## src/rtl/point_stream_loader_if.sv

```systemverilog
// Byte-stream input and point-RAM write bundle for point_stream_loader.
// The master side supplies ASCII bytes; the slave side (the loader) drives the
// RAM write port and the status outputs.
interface point_stream_loader_if #(
  parameter int ADDR_W = 10
);
  logic              in_valid;
  logic [7:0]        in_data;
  logic              in_last;
  logic              in_ready;
  logic              wr_en;
  logic [ADDR_W-1:0] wr_addr;
  logic [63:0]       wr_data;
  logic [ADDR_W:0]   num_points;
  logic              done;
  logic              error;

  modport slave (
    input  in_valid, in_data, in_last,
    output in_ready, wr_en, wr_addr, wr_data, num_points, done, error
  );

  modport master (
    output in_valid, in_data, in_last,
    input  in_ready, wr_en, wr_addr, wr_data, num_points, done, error
  );
endinterface

```

## src/rtl/point_stream_loader.sv

```systemverilog
// Parses an ASCII stream of "X,Y\n" lines into 64-bit {X,Y} words and writes
// them to consecutive point-RAM addresses starting at 0. Reports the number of
// committed points plus sticky done/error flags.
module point_stream_loader #(
  parameter int MAX_POINTS = 1024,
  parameter int ADDR_W     = 10
) (
  input logic                clk,
  input logic                rst,
  point_stream_loader_if.slave bus
);

  typedef enum logic [1:0] {S_X, S_Y, S_DONE, S_ERR} state_t;

  state_t            state;
  logic [31:0]       acc;
  logic [31:0]       x_val;
  logic              has_digit;
  logic              in_ready_q;
  logic              wr_en_q;
  logic [ADDR_W-1:0] wr_addr_q;
  logic [63:0]       wr_data_q;
  logic [ADDR_W:0]   num_points_q;
  logic              done_q;
  logic              error_q;

  logic              accept;
  logic              is_digit, is_comma, is_cr, is_lf;
  logic [35:0]       acc_mul;
  logic              acc_ovf;
  state_t            st_byte, st_next;
  logic [31:0]       acc_byte, x_byte, y_commit;
  logic              hd_byte, err_byte, commit_lf;
  logic              commit_last, err_last, commit, cap_full;

  assign accept = bus.in_valid && in_ready_q;

  // Byte decode, then the effect of the byte alone, then the in_last overlay.
  always_comb begin
    is_digit = (bus.in_data >= 8'h30) && (bus.in_data <= 8'h39);
    is_comma = (bus.in_data == 8'h2c);
    is_cr    = (bus.in_data == 8'h0d);
    is_lf    = (bus.in_data == 8'h0a);
    acc_mul  = {4'b0, acc} * 36'd10 + {32'b0, bus.in_data[3:0]};
    acc_ovf  = |acc_mul[35:32];

    st_byte   = state;
    acc_byte  = acc;
    x_byte    = x_val;
    hd_byte   = has_digit;
    err_byte  = 1'b0;
    commit_lf = 1'b0;

    case (state)
      S_X: begin
        if (is_digit) begin
          if (acc_ovf) begin
            err_byte = 1'b1;
          end else begin
            acc_byte = acc_mul[31:0];
            hd_byte  = 1'b1;
          end
        end else if (is_comma) begin
          if (has_digit) begin
            x_byte   = acc;
            acc_byte = '0;
            hd_byte  = 1'b0;
            st_byte  = S_Y;
          end else begin
            err_byte = 1'b1;
          end
        end else if (is_lf) begin
          // A newline with no X digits is a blank line and is skipped.
          err_byte = has_digit;
        end else if (!is_cr) begin
          err_byte = 1'b1;
        end
      end
      S_Y: begin
        if (is_digit) begin
          if (acc_ovf) begin
            err_byte = 1'b1;
          end else begin
            acc_byte = acc_mul[31:0];
            hd_byte  = 1'b1;
          end
        end else if (is_lf) begin
          if (has_digit) begin
            commit_lf = 1'b1;
            acc_byte  = '0;
            hd_byte   = 1'b0;
            st_byte   = S_X;
          end else begin
            err_byte = 1'b1;
          end
        end else if (!is_cr) begin
          err_byte = 1'b1;
        end
      end
      default: ;
    endcase

    // On a newline commit the accumulator is about to be cleared, so Y is the
    // pre-byte value; on an in_last commit it is the post-byte value.
    y_commit    = commit_lf ? acc : acc_byte;
    commit_last = bus.in_last && !err_byte && (st_byte == S_Y) && hd_byte;
    err_last    = bus.in_last && !err_byte &&
                  ((st_byte == S_Y) ? !hd_byte : hd_byte);
    commit      = commit_lf || commit_last;
    cap_full    = (num_points_q == (ADDR_W+1)'(MAX_POINTS));

    if (err_byte || err_last || (commit && cap_full))
      st_next = S_ERR;
    else if (bus.in_last)
      st_next = S_DONE;
    else
      st_next = st_byte;
  end

  // Parser state, accumulators and registered outputs.
  always_ff @(posedge clk) begin
    if (rst) begin
      state        <= S_X;
      acc          <= '0;
      x_val        <= '0;
      has_digit    <= 1'b0;
      in_ready_q   <= 1'b0;
      wr_en_q      <= 1'b0;
      wr_addr_q    <= '0;
      wr_data_q    <= '0;
      num_points_q <= '0;
      done_q       <= 1'b0;
      error_q      <= 1'b0;
    end else begin
      wr_en_q <= 1'b0;
      if (accept) begin
        state      <= st_next;
        acc        <= acc_byte;
        x_val      <= x_byte;
        has_digit  <= hd_byte;
        in_ready_q <= (st_next == S_X) || (st_next == S_Y);
        done_q     <= (st_next == S_DONE) || (st_next == S_ERR);
        error_q    <= (st_next == S_ERR);
        if (commit && !cap_full) begin
          wr_en_q      <= 1'b1;
          wr_addr_q    <= num_points_q[ADDR_W-1:0];
          wr_data_q    <= {x_byte, y_commit};
          num_points_q <= num_points_q + 1'b1;
        end
      end else begin
        in_ready_q <= (state == S_X) || (state == S_Y);
      end
    end
  end

  assign bus.in_ready   = in_ready_q;
  assign bus.wr_en      = wr_en_q;
  assign bus.wr_addr    = wr_addr_q;
  assign bus.wr_data    = wr_data_q;
  assign bus.num_points = num_points_q;
  assign bus.done       = done_q;
  assign bus.error      = error_q;

endmodule

```

## src/flat_wrapper.sv

```systemverilog
// flat-port wrapper written by rule: the top's interface ports become plain ports
module point_stream_loader_flat 
#(
  parameter int MAX_POINTS = 1024,
  parameter int ADDR_W     = 10
)
  (clk, rst, bus_in_valid, bus_in_data, bus_in_last, bus_in_ready, bus_wr_en, bus_wr_addr, bus_wr_data, bus_num_points, bus_done, bus_error);
  point_stream_loader_if #(.ADDR_W(ADDR_W)) bus_i ();
  input logic clk;
  input logic rst;
  input wire logic [$bits(bus_i.in_valid)-1:0] bus_in_valid;
  input wire logic [$bits(bus_i.in_data)-1:0] bus_in_data;
  input wire logic [$bits(bus_i.in_last)-1:0] bus_in_last;
  output wire logic [$bits(bus_i.in_ready)-1:0] bus_in_ready;
  output wire logic [$bits(bus_i.wr_en)-1:0] bus_wr_en;
  output wire logic [$bits(bus_i.wr_addr)-1:0] bus_wr_addr;
  output wire logic [$bits(bus_i.wr_data)-1:0] bus_wr_data;
  output wire logic [$bits(bus_i.num_points)-1:0] bus_num_points;
  output wire logic [$bits(bus_i.done)-1:0] bus_done;
  output wire logic [$bits(bus_i.error)-1:0] bus_error;
  assign bus_i.in_valid = bus_in_valid;
  assign bus_i.in_data = bus_in_data;
  assign bus_i.in_last = bus_in_last;
  assign bus_in_ready = bus_i.in_ready;
  assign bus_wr_en = bus_i.wr_en;
  assign bus_wr_addr = bus_i.wr_addr;
  assign bus_wr_data = bus_i.wr_data;
  assign bus_num_points = bus_i.num_points;
  assign bus_done = bus_i.done;
  assign bus_error = bus_i.error;
  point_stream_loader #(.MAX_POINTS(MAX_POINTS), .ADDR_W(ADDR_W)) u_core (.clk(clk), .rst(rst), .bus(bus_i));
endmodule
```

## config.mk

```make
export PLATFORM = ihp-sg13g2
export DESIGN_NAME = point_stream_loader_flat
export DESIGN_NICKNAME = d
export VERILOG_FILES = /design/src/rtl/point_stream_loader_if.sv /design/src/rtl/point_stream_loader.sv /design/src/flat_wrapper.sv
export SDC_FILE = /design/constraint.sdc
export NUM_CORES = 1
export LEC_CHECK = 0
export ABC_AREA = 1
export BUFFER_PORTS_ARGS = -buffer_cell sg13g2_buf_2
export CAP_MARGIN = 40
export CORE_MARGIN = 25
export CORE_UTILIZATION = 30
export DETAILED_ROUTE_END_ITERATION = 8
export PLACE_DENSITY = 0.56
export SKIP_LAST_GASP = 1
export SLEW_MARGIN = 25
export SYNTH_ARGS = -nofsm -noshare
export SYNTH_HDL_FRONTEND = slang
export SYNTH_SLANG_ARGS = --single-unit
```

## constraint.sdc

```tcl
create_clock -name clk -period 5.2 [get_ports clk]
set_clock_uncertainty 0.1 [all_clocks]
set_input_delay 0.52 -clock clk [delete_from_list [all_inputs] [get_ports clk]]
set_output_delay 0.52 -clock clk [all_outputs]
set_load 0.1 [all_outputs]
```

After elaboration in Yosys (flattened, before gate mapping)
Index checks and enable logic that the tools add are counted.
{ "word_totals": {"regBits": 156, "inputBits": 12, "out_inout_bits": 89, "word_cells": 91} }
{ "op_classes": {"n_addsub": 2, "multipliers": 1, "n_lt_le_gt_ge": 2, "n_eq_ne": 9, "n_mux": 43, "bitwise": 1, "reduce_logical": 22} }
{ "ops": {"columns": ["operator", "count"], "rows": [
  ["32-bit 2-to-1 mux", 11],
  ["32-bit case mux with 2 select lines", 1],
  ["36-bit by 4-bit adder with 36-bit output", 1],
  ["32-bit by 3-bit multiplier with 35-bit output (second input constant)", 1],
  ["1-bit 2-to-1 mux", 20],
  ["8-bit by 4-bit equality test with 1-bit output (second input constant)", 2],
  ["2-bit 2-to-1 mux", 8],
  ["11-bit by 1-bit adder with 11-bit output (second input constant)", 1],
  ["11-bit equality test (second input constant)", 1],
  ["8-bit by 6-bit equality test with 1-bit output (second input constant)", 1],
  ["8-bit by 6-bit >= comparator with 1-bit output (second input constant)", 1],
  ["8-bit by 6-bit <= comparator with 1-bit output (second input constant)", 1],
  ["1-bit logical AND", 8],
  ["2-bit by 1-bit equality test with 1-bit output (second input constant)", 3],
  ["1-bit logical OR", 6],
  ["2-bit equality test (second input constant)", 2],
  ["2-bit logical NOT", 2],
  ["1-bit case mux with 2 select lines", 2],
  ["2-bit case mux with 2 select lines", 1],
  ["4-bit OR reduction", 1],
  ["1-bit logical NOT", 3],
  ["2-bit AND reduction", 1],
  ["2-bit OR reduction", 1],
  ["1-bit inverter", 1]
]} }

Logic depth before layout (Yosys ltp)
Gate-level depths: netlist of run 1.
{ "logic_depth": {"ltp_word": 17, "mapped_depth": 47, "mapped_depth_nobuf": 44} }

Least setup slack after synthesis of run 1
OpenSTA, ideal clock, no wires.
{ "synth_path": {"kind": "input -> register", "from": "input bus_in_data[1]", "to": "register u_core.num_points_q[4] (netlist: u_core.bus.num_points[4])", "setup_ns": 0.126, "arrival_time_ns": 3.713, "t_required_ns": 4.974, "slack_ns": 1.261, "cell_stages": 39, "n_path_buf": 4, "path_cell_list": "buf_2 -> nand2_1 -> nand2b_1 -> o21ai_1 -> o21ai_1 -> nor2b_2 -> nand2_2 -> nor2b_2 -> nand2_2 -> nor2_2 -> nand2_2 -> nor2b_2 -> nand2b_2 -> nor2_2 -> nand2_2 -> nor2_2 -> nand2_2 -> nand3b_1 -> [... 3 more ...] -> nand3_1 -> nor2b_2 -> nand3_1 -> nor2_2 -> nand2_2 -> nor2_1 -> nand3_1 -> nand2_1 -> nand3_1 -> buf_4 -> a21oi_2 -> nand3_1 -> nand2_2 -> nand2_2 -> buf_8 -> buf_16 -> o21ai_1 -> a21oi_1"} }
{ "synth_via": {"elab_chain_len": 13, "elab_cells_between_ends": 38, "classes_between": "add/sub (1); order compare (2); eq/ne (4); mux (22); reduce/logical (9)"} }
{ "synth_rtl": {"columns": ["item", "line", "rtl"], "rows": [
  ["start, declared", "flat_wrapper.sv:12", "input wire logic [$bits(bus_i.in_data)-1:0] bus_in_data;"],
  ["parallel branches: the longest is 10 deep, another holds 36-bit by 4-bit adder with 36-bit output", null, null],
  ["1-bit logical OR *", "point_stream_loader.sv:109", "commit = commit_lf || commit_last;"],
  ["1-bit logical AND *", "point_stream_loader.sv:144", "if (commit && !cap_full) begin"],
  ["2-bit AND reduction (no source line) *", null, null],
  ["end signal, assigned", "point_stream_loader.sv:148", "num_points_q <= num_points_q + 1'b1;"],
  ["end, declared", "point_stream_loader.sv:23", "logic [ADDR_W:0] num_points_q;"]
]} }
Mark *: on every way between the ends.
A chain may end at the register's enable or synchronous reset.

Worst setup path after layout of run 1
{ "layout_path": {"from": "register u_core.acc[5]", "to": "register u_core.wr_data_q[2] (netlist: u_core.bus.wr_data[2])"} }
{ "layout_via": {"elab_chain_len": 13, "elab_cells_between_ends": 23, "classes_between": "add/sub (1); mul (1); mux (13); reduce/logical (8)"} }
{ "layout_rtl": {"columns": ["item", "line", "rtl"], "rows": [
  ["start, declared", "point_stream_loader.sv:16", "logic [31:0] acc;"],
  ["start signal, assigned", "point_stream_loader.sv:138", "acc <= acc_byte;"],
  ["32-bit by 3-bit multiplier with 35-bit output *", "point_stream_loader.sv:44", "acc_mul = {4'b0, acc} * 36'd10 + {32'b0, bus.in_data[3:0]};"],
  ["36-bit by 4-bit adder with 36-bit output *", "point_stream_loader.sv:44", null],
  ["4-bit OR reduction *", "point_stream_loader.sv:45", "acc_ovf = |acc_mul[35:32];"],
  ["1-bit 2-to-1 mux", "point_stream_loader.sv:57, point_stream_loader.sv:81", null],
  ["1-bit 2-to-1 mux, on equally long branches", "point_stream_loader.sv:80, point_stream_loader.sv:56", null],
  ["1-bit case mux with 2 select lines", "point_stream_loader.sv:54", "case (state)"],
  ["1-bit logical NOT", "point_stream_loader.sv:106", "commit_last = bus.in_last && !err_byte && (st_byte == S_Y) && hd_byte;"],
  ["1-bit logical AND (3 in series)", "point_stream_loader.sv:106", null],
  ["1-bit logical OR", "point_stream_loader.sv:109", null],
  ["1-bit logical AND", "point_stream_loader.sv:144", null],
  ["2-bit AND reduction (no source line)", null, null],
  ["end signal, assigned", "point_stream_loader.sv:147", "wr_data_q <= {x_byte, y_commit};"],
  ["end, declared", "point_stream_loader.sv:22", "logic [63:0] wr_data_q;"]
]} }
Mark *: on every way between the ends. The rest lies on a longest branch, timed or not.

==> impl_metrics.tcl, run 1 <==
set metrics [dict create \
    portBuffers 100 \
    placementRows 65 \
    finalWorstSetupSlack_ns 0.690 \
    hold_violations 0 \
    internal_power_mw 2.69 \
    final_core_util_pct 35.5 \
    pre_cts_ws_ns 0.415 \
    seqPwrFrac_pct 50.7 \
    hold_class "reg2reg" \
    grt_pass1_wl_mm 61.6 \
    tritoncts "done" \
    grt_pass1_vias 9533 \
    yosysMostFrequentCell "o21ai_1" \
    antenna_found_initial 0 \
    worst_pin_slew_ns 0.329 \
    critPathLaunchType "flip-flop" \
    critical_path_arrival_ns 4.67 \
    vias 9352 \
    cp.required_ns 5.36 \
    drive_gt1_share_pct 10.9 \
    clock.fmax_mhz 222 \
    crit_slowest_cell "dfrbpq_1" \
    cts_resized 0 \
    p_comb_share_pct 9.5 \
    post_drt_wl_per_cell_um 23.2 \
    grt_use_total_pct 5.85 \
    maxSlewHeadroom_pct 86.9 \
    taps 0 \
    crit_path_max_fanout 8 \
    yosysTopAreaCellShare_pct 41.1 \
    synthCells 1379 \
    status "complete, but fails checks" \
    antenna_cells 0 \
    clk_latency_ns 0.40 \
    nets 1690 \
    failed_checks "fanout limit" \
    initial_core_util_pct 30.4 \
    clockBufferDepth 3 \
    area_delta_synth_final_pct 16.8 \
    place_hpwl_mm 31.6 \
    avgSynthCellArea_um2 13.4 \
    drv_slew 0 \
    setup_viol 0 \
    dpl-instance-area_um2 20100 \
    design_area_um2 21600 \
    path_class "reg2reg" \
    cp-end-kind "flip-flop" \
    first_pass_iters 4 \
    finalCritPeriodShare_pct 86.7 \
    synth_area_leaders "dfrbpq_1 (41%), o21ai_1 (11%), a21oi_1 (8.5%)" \
    drt-initial-drc-count 484 \
    peakVddDrop_uv 2520 \
    ys_ff_latch 155 \
    core_area_um2 60900 \
    ys_seq_area_share_pct 41.1 \
    power.leakage_nw 2530 \
    ys_warn_count 1 \
    tns_ns 0 \
    cap_viol_max_count 0 \
    ys_types 33 \
    cp_slowest_stage_delay_ns 0.28 \
    htreeDepth 5 \
    clockPowerShare_pct 39.9 \
    cts-root-buf "buf_8" \
    cts_setup_buffers 0 \
    syn-cell-area_um2 18500 \
    drc 0 \
    die_area_um2 89000 \
    rsz0062_at_grt "no" \
    power_switching_share_pct 19.8 \
    die_y_um 298 \
    crit_top_cell "nand2_2" \
    synth_commonest_cells "o21ai_1 (221), inv_1 (214), a21oi_1 (174)" \
    place.gp.congestion 0.507 \
    p_switching_mw 0.664 \
    ant_nets 0 \
    numCtsBuffers 49 \
    fin_crit_ns 4.51 \
    yosys.area.top_type "dfrbpq_1" \
    drv_fanout 1 \
    grt-ovfl-total 0 \
    path_clk_slew_ns 0.03 \
    via_per_inst 5.56 \
    ios 101 \
    wl_mm 39.0 \
    synth_ff_type "dfrbpq_1" \
    grt_max_degree 17 \
    clock_sinks 155 \
    hold_buffers 0 \
    power_density_nw_per_um2 156 \
    p_total_mw 3.36 \
    die_w_um 298 \
]
==> flip-flops by register name (all words and copies together) (netlist names) <==
| signal | count |
|---|---|
| u_core.has_digit | 1 |
| u_core.bus.num_points | 11 |
| u_core.bus.in_ready | 1 |
| u_core.bus.wr_addr | 10 |
| u_core.x_val | 32 |
| u_core.acc | 32 |
| u_core.bus.wr_en | 1 |
| u_core.state | 2 |
| u_core.bus.wr_data | 64 |
| u_core.bus.error | 1 |
==> path summary, 6_finish.rpt <==
kind	cells past startpoint	startpoint	slack (ns)	endpoint
setup / recovery	38	u_core.acc[5]	0.69	u_core.bus.wr_data[2]
hold / removal	2	u_core.bus.wr_data[12]	0.18	u_core.bus.wr_data[12]
setup reg to reg	38	u_core.acc[5]	0.69	u_core.bus.wr_data[2]
hold reg to reg	2	u_core.bus.wr_data[12]	0.18	u_core.bus.wr_data[12]
==> kinds of logic (layout without fill, tap and decap cells) <==
group / count (synthesis) / in the layout / share of synthesized area [%]
other: 1 / 155 / 0.0392
AND/OR/NAND/NOR: 376 / 376 / 16.7
AO/OA/AOI/OAI: 433 / 433 / 21.7
buffers and inverters: 313 / 461 / 12.6
XOR/XNOR: 101 / 101 / 7.93
flip-flops: 155 / 155 / 41.1
==> final cells by class <==
class | count | area, um2
clock buffer | 49 | 1500
clock inverter | 5 | 27.2
fill | 4064 | 39300
inverter | 216 | 1180
multi-input combinational | 910 | 8570
sequential | 155 | 7590
tie | 155 | 1120
timing repair buffer | 191 | 1600
==> power by group through the flow <==
stage                     registers (mW)  clock network [mW]  logic (mW)
after floorplan                     1.70                   0       0.268
after global placement              1.72                   0       0.313
after detailed placement            1.72                   0       0.315
after CTS                           1.70                1.37       0.317
after global routing                1.71                1.43       0.359
final                               1.70                1.34       0.318
==> cells in the final DEF (no fill, tap or decap), types with 7 or more instances in the layout <==
cell type	netlist	final
a22oi_1	33	33
nor2_1	81	81
buf_2	7	102
xor2_1	50	50
nor2b_1	17	17
nand4_1	10	10
buf_1	66	86
nor3_1	24	24
nand2_2	11	11
nand3_1	45	45
buf_16	6	16
nor2_2	7	7
nand2_1	157	157
o21ai_1	221	221
a21oi_1	174	174
inv_1	214	219
dfrbpq_1	155	155
buf_8	7	34
nand2b_1	7	7
xnor2_1	51	51
tiehi	1	155
==> stage by stage <==
step / hold slack [ns] / std cells
2_1_floorplan: 0.205 / 1533
3_3_place_gp: 0.176 / 1627
3_5_place_dp: 0.179 / 1627
4_1_cts: 0.189 / 1681
5_1_grt: 0.131 / 1681
6_report: 0.184 / 1681
==> worst max-delay path: cells and delay by family (launching register included) <==
family | cells | cell delay [ns]
xor+xnor | 1 | 0.17
flops | 1 | 0.28
simple gates | 30 | 2.94
buf+inv | 4 | 0.61
compound gates | 3 | 0.28
==> layer usage <==
metal	routed length (um)	track usage (%)	part of all wire, %	up-vias
Metal4	700	0	1.8	0
Metal5	0	0	0	-
Metal3	16600	9.21	43	141
Metal1	-	-	-	5033
Metal2	21700	14.7	56	4178
Power figures use the tool's default switching activity.
==> run 2, diff against run 1 <==
clock period = 5.54 ns   (was 5.2 ns; I/O delays follow)
==> run 2 against run 1 <==
Compared with the run above:
- worst hold slack worse by 0.0013 ns
- clock power fell by 7%
- critical path depth decreased by 1
- die area did not move
- highest routed layer unchanged
- the flow still finishes with violations (fanout limit)
- combinational power fell by 5%
- cell count rose by 0.24%
- critical path type unchanged
- setup slack better by 0.30 ns
==> impl_metrics.tcl, run 2 (synthesis results as in run 1) <==
set metrics [dict create \
    crit_top_cell "nand2_2" \
    finalCritPeriodShare_pct 82.2 \
    grt_pass1_vias 9556 \
    register_area_um2 7590 \
    vias 9372 \
    place_hpwl_mm 31.5 \
    pre_cts_ws_ns 0.724 \
    drv_slew 0 \
    clock_sinks 155 \
    die_area_um2 89000 \
    drv_fanout 1 \
    hold_buffers 0 \
    cp_slowest_stage_delay_ns 0.28 \
    place.gp.congestion 0.502 \
    die_y_um 298 \
    cts_setup_buffers 0 \
    cap_viol_max_count 0 \
    path_clk_slew_ns 0.03 \
    area_delta_synth_final_pct 16.9 \
    power_density_nw_per_um2 146 \
    n_fill_cell 4120 \
    drt-initial-drc-count 384 \
    clock.fmax_mhz 220 \
    antenna_found_initial 0 \
    cp.required_ns 5.69 \
    numCtsBuffers 49 \
    cts_resized 0 \
    die_w_um 298 \
    multi_input_area_um2 8570 \
    largest_reg_flops 64 \
    ant_nets 0 \
    htreeDepth 5 \
    critical_path_arrival_ns 4.70 \
    initial_core_util_pct 30.4 \
    taps 0 \
    tritoncts "done" \
    drc 0 \
    ios 101 \
    rsz0062_at_grt "no" \
    p_total_mw 3.15 \
    wl_mm 39.2 \
    finalWorstSetupSlack_ns 0.987 \
    status "complete, but fails checks" \
    path_buf_inv 4 \
    post_drt_wl_per_cell_um 23.3 \
    drive_gt1_share_pct 10.9 \
    clk_latency_ns 0.38 \
    hold_class "reg2reg" \
    worst_pin_slew_ns 0.349 \
    portBuffers 100 \
    grt_use_total_pct 5.84 \
    core_area_um2 60900 \
    layout_commonest_cell "o21ai_1" \
    hold_violations 0 \
    setup_viol 0 \
    crit_family "simple AND/OR/NAND/NOR gates" \
    first_pass_iters 4 \
    tns_ns 0 \
    fin_crit_ns 4.55 \
    peakVddDrop_uv 3540 \
    cts-root-buf "buf_8" \
    cp-end-kind "flip-flop" \
    placementRows 65 \
    failed_checks "fanout limit" \
    crit_slowest_cell "dfrbpq_1" \
    antenna_cells 0 \
    maxSlewHeadroom_pct 86.1 \
    path_class "reg2reg" \
    critPathLaunchType "flip-flop" \
    clockBufferDepth 3 \
    nets 1694 \
    grt_max_degree 17 \
    grt_pass1_wl_mm 61.6 \
    grt-ovfl-total 0 \
    via_per_inst 5.56 \
    crit_path_max_fanout 8 \
    final_cell_mix "o21ai_1 (221), inv_1 (219), a21oi_1 (174)" \
    power.leakage_nw 2520 \
]
run 2: cell types whose count changed in the layout (fill, tap and decap cells not counted):
cell / delta
buf_8: -1
buf_2: +2
buf_1: +3
run 2: layer usage:
| layer | GRT usage [%] | routed length, um | up-vias |
|---|---|---|---|
| Metal3 | 9.07 | 16700 | 119 |
| Metal5 | 0 | 0 | - |
| Metal1 | - | - | 5049 |
| Metal4 | 0.0721 | 1000 | 0 |
| Metal2 | 14.8 | 21500 | 4204 |
run 2: final cells by class:
cell class              instances  share of cell area [%]
tie cells                     155                    5.20
multi-input cells             910                    39.6
repair buffers                195                    7.49
clock inverters                 5                   0.126
flip-flops and latches        155                    35.1
inverters                     216                    5.47
clock buffers                  49                    6.96
run 2: metrics by stage:
stage / instance area [um2] / utilization [%] / hold slack (ns) / instances
floorplan: 19600 / - / 0.205 / 1533
global placement: 20100 / 33.0 / 0.176 / 1631
detailed placement: 20100 / 33.0 / 0.178 / 1631
CTS: 21600 / 35.5 / 0.186 / 1685
global route: 21600 / 35.5 / 0.197 / 1685
finish: 21600 / 35.5 / 0.183 / 1685
run 2: worst paths after layout:
check	start	end	slack [ns]	cells after the start
worst max-delay path	u_core.acc[1]	u_core.bus.wr_data[0]	0.99	37
worst min-delay path	u_core.bus.wr_data[17]	u_core.bus.wr_data[17]	0.18	2
worst max register to register	u_core.acc[1]	u_core.bus.wr_data[0]	0.99	37
worst min register to register	u_core.bus.wr_data[17]	u_core.bus.wr_data[17]	0.18	2
run 2: worst register-to-register path: cells and delay by family (launching register included):
family          cells  stage delay, ns
simple gates       28            2.86
flops               1            0.28
buf+inv             4            0.60
compound gates      5            0.63
run 2: report_power, final:
| part | total, mW | switching [mW] | internal, mW |
|---|---|---|---|
| Combinational | 0.301 | 0.197 | 0.103 |
| Clock | 1.25 | 0.391 | 0.859 |
| Sequential | 1.60 | 0.0319 | 1.57 |
| Total | 3.15 | 0.621 | 2.53 |
==> run 3, diff against run 2 <==
ABC_AREA = 0   (was 1)
PLACE_DENSITY = 0.57   (was 0.56)
clock period = 3.8 ns   (was 5.54 ns; I/O delays follow)
==> run 3 against run 2 <==
Compared with the run above:
- the run still ends with fanout limit unresolved
- worst hold slack worse by 0.0016 ns
- register-to-register slack lost 0.75 ns
- largest power group is now the clock network
- combinational power decreased by 61%
- flip-flop and latch count did not move
- core utilization down 0.75 points
- clock-buffer cell count unchanged
- setup slack lost 0.75 ns
- critical path type unchanged
==> impl_metrics.tcl, run 3 <==
set metrics [dict create \
    hold_violations 0 \
    drv_fanout 1 \
    grt-ovfl-total 0 \
    die_y_um 329 \
    register_area_um2 7590 \
    setup_viol 0 \
    tritoncts "done" \
    yosys.area.top_type "dfrbpq_1" \
    hold_buffers 0 \
    via_per_inst 6.19 \
    maxSlewHeadroom_pct 86.0 \
    synth_commonest_cells "nor2_1 (186), nand2_1 (166), dfrbpq_1 (155)" \
    min_path_cells 2 \
    placementRows 73 \
    avgSynthCellArea_um2 13.8 \
    hold_slack_ns 0.181 \
    crit_slowest_cell "dfrbpq_1" \
    antenna_cells 0 \
    nets 2005 \
    clk_latency_ns 0.30 \
    path_class "reg2reg" \
    cp.required_ns 3.86 \
    ys_types 40 \
    multi_input_area_um2 12900 \
    cp-end-kind "flip-flop" \
    grt_pass1_wl_mm 83.6 \
    ys_ff_latch 155 \
    initial_core_util_pct 30.5 \
    worstPathCellList "buf_1 -> or2_1 -> nand4_1 -> and4_1 -> a221oi_1 -> o21ai_1 -> buf_2 -> a21oi_1 -> buf_1 -> xnor2_1 -> nand2b_1 -> or4_1 -> or4_1 -> a22oi_1 -> or2_2 -> buf_8 -> buf_1 -> nor2_1 -> nor3_1" \
    cp_slowest_stage_delay_ns 0.26 \
    wl_mm 55.0 \
    die_area_um2 108000 \
    critPathLaunchType "flip-flop" \
    fin_crit_ns 3.56 \
    crit_top_cell "buf_1" \
    power_density_nw_per_um2 184 \
    htreeDepth 5 \
    synthCells 1698 \
    crit_path_max_fanout 8 \
    final_cell_mix "nor2_1 (186), buf_1 (178), nand2_1 (166)" \
    failed_checks "fanout limit" \
    path_clk_slew_ns 0.02 \
    clockBufferDepth 3 \
    hold_class "in2reg" \
    power.leakage_nw 3240 \
    clock_sinks 155 \
    portBuffers 100 \
    ys_warn_count 1 \
    ys_seq_area_share_pct 32.5 \
    grt_max_degree 17 \
    ios 101 \
    status "complete, but fails checks" \
    grt_use_total_pct 6.58 \
    numCtsBuffers 49 \
    drive_gt1_share_pct 12.1 \
    synth_ff_type "dfrbpq_1" \
    ant_nets 0 \
    syn-cell-area_um2 23400 \
    core_area_um2 76800 \
    drt-initial-drc-count 702 \
    n_fill_cell 5113 \
    largest_reg_flops 64 \
    place_hpwl_mm 43.9 \
    post_drt_wl_per_cell_um 27.6 \
    drc 0 \
    area_delta_synth_final_pct 14.2 \
    layout_commonest_cell "nor2_1" \
    dp_cells 1921 \
    cap_viol_max_count 0 \
    peakVddDrop_uv 2820 \
    taps 0 \
    die_w_um 329 \
    yosysTopAreaCellShare_pct 32.5 \
    first_pass_iters 5 \
    place.gp.congestion 0.508 \
    clock.fmax_mhz 281 \
    finalCritPeriodShare_pct 93.7 \
    antenna_found_initial 0 \
    drv_slew 0 \
    synth_area_leaders "dfrbpq_1 (32%), nor2_1 (5.8%), o21ai_1 (5.4%)" \
    worst_pin_slew_ns 0.351 \
    fin_cells 1996 \
    grt_pass1_vias 12300 \
    r2r_cells 19 \
    cts-root-buf "buf_16" \
    yosysMostFrequentCell "nor2_1" \
    vias 12300 \
    critical_path_arrival_ns 3.62 \
]
[run 3: cell types whose count changed after synthesis, moves of 47 or more]
cell	before	now
a221oi_1	4	52
o21ai_1	221	140
nor2_1	81	186
inv_1	214	49
a21oi_1	174	126
buf_2	7	57
nor3_1	24	71
[run 3: critical path, delay by kind of cell, from the launching register on]
family	cells	cell delay, ns
AOI/OAI and AO/OA	4	0.65
buffers and inverters	5	0.75
DFF	1	0.26
and+or+nand+nor	9	1.49
xor gates and xnor gates	1	0.17
[run 3: kinds of logic (layout without fill, tap and decap cells)]
| family | count (synthesis) | after routing | share of synthesized area, % |
|---|---|---|---|
| AND/OR/NAND/NOR | 746 | 746 | 28.8 |
| buffers and inverters | 269 | 413 | 12.3 |
| AO/OA/AOI/OAI | 377 | 377 | 16.5 |
| other | 1 | 155 | 0.0310 |
| XOR/XNOR | 105 | 105 | 6.51 |
| multiplexers | 45 | 45 | 3.49 |
| flip-flops | 155 | 155 | 32.5 |
[run 3: worst paths after layout]
| check | start | end | slack, ns |
|---|---|---|---|
| min | rst | u_core.bus.wr_addr[6] | 0.18 |
| max | u_core.acc[8] | u_core.bus.wr_data[60] | 0.24 |
| max reg2reg | u_core.acc[8] | u_core.bus.wr_data[60] | 0.24 |
| min reg2reg | u_core.bus.wr_addr[6] | u_core.bus.wr_addr[6] | 0.19 |
[run 3: layout make-up]
class,instances,area share [%]
tie cells,155,4.21
clock inverters,5,0.102
clock buffers,49,8.32
multi-input cells,1273,48.4
inverters,50,1.03
repair buffers,309,9.51
flip-flops and latches,155,28.4
[run 3: what timing repair did]
item	CTS	global route
endpoints found under the setup margin	0	77
resized for setup	0	3
setup buffers	0	21
[run 3: metal layers]
metal	vias to the layer above	wire [um]	track usage [%]
Metal5	-	24	0
Metal4	4	2020	0.0237
Metal3	324	24600	10.8
Metal2	5685	28400	16.0
Metal1	6335	-	-
[run 3: power breakdown]
group	internal, mW	total (mW)	switching [mW]
Sequential	2.22	2.23	0.00555
Clock	1.87	2.57	0.696
Combinational	0.0273	0.117	0.0896
Total	4.12	4.91	0.792
[run 3: metrics by stage]
step / setup slack [ns] / util (%) / setup TNS [ns] / area, um2 / total power, mW
after floorplan: 0.767 / - / 0 / 24500 / 2.33
after CTS: 0.116 / 34.5 / 0 / 26500 / 4.94
after detailed placement: 0.0883 / 31.6 / 0 / 24300 / 2.35
final: 0.238 / 34.8 / 0 / 26700 / 4.91
after global placement: 0.154 / 31.6 / 0 / 24300 / 2.35
after global routing: -0.00648 / 34.8 / -0.0101 / 26700 / 5.04
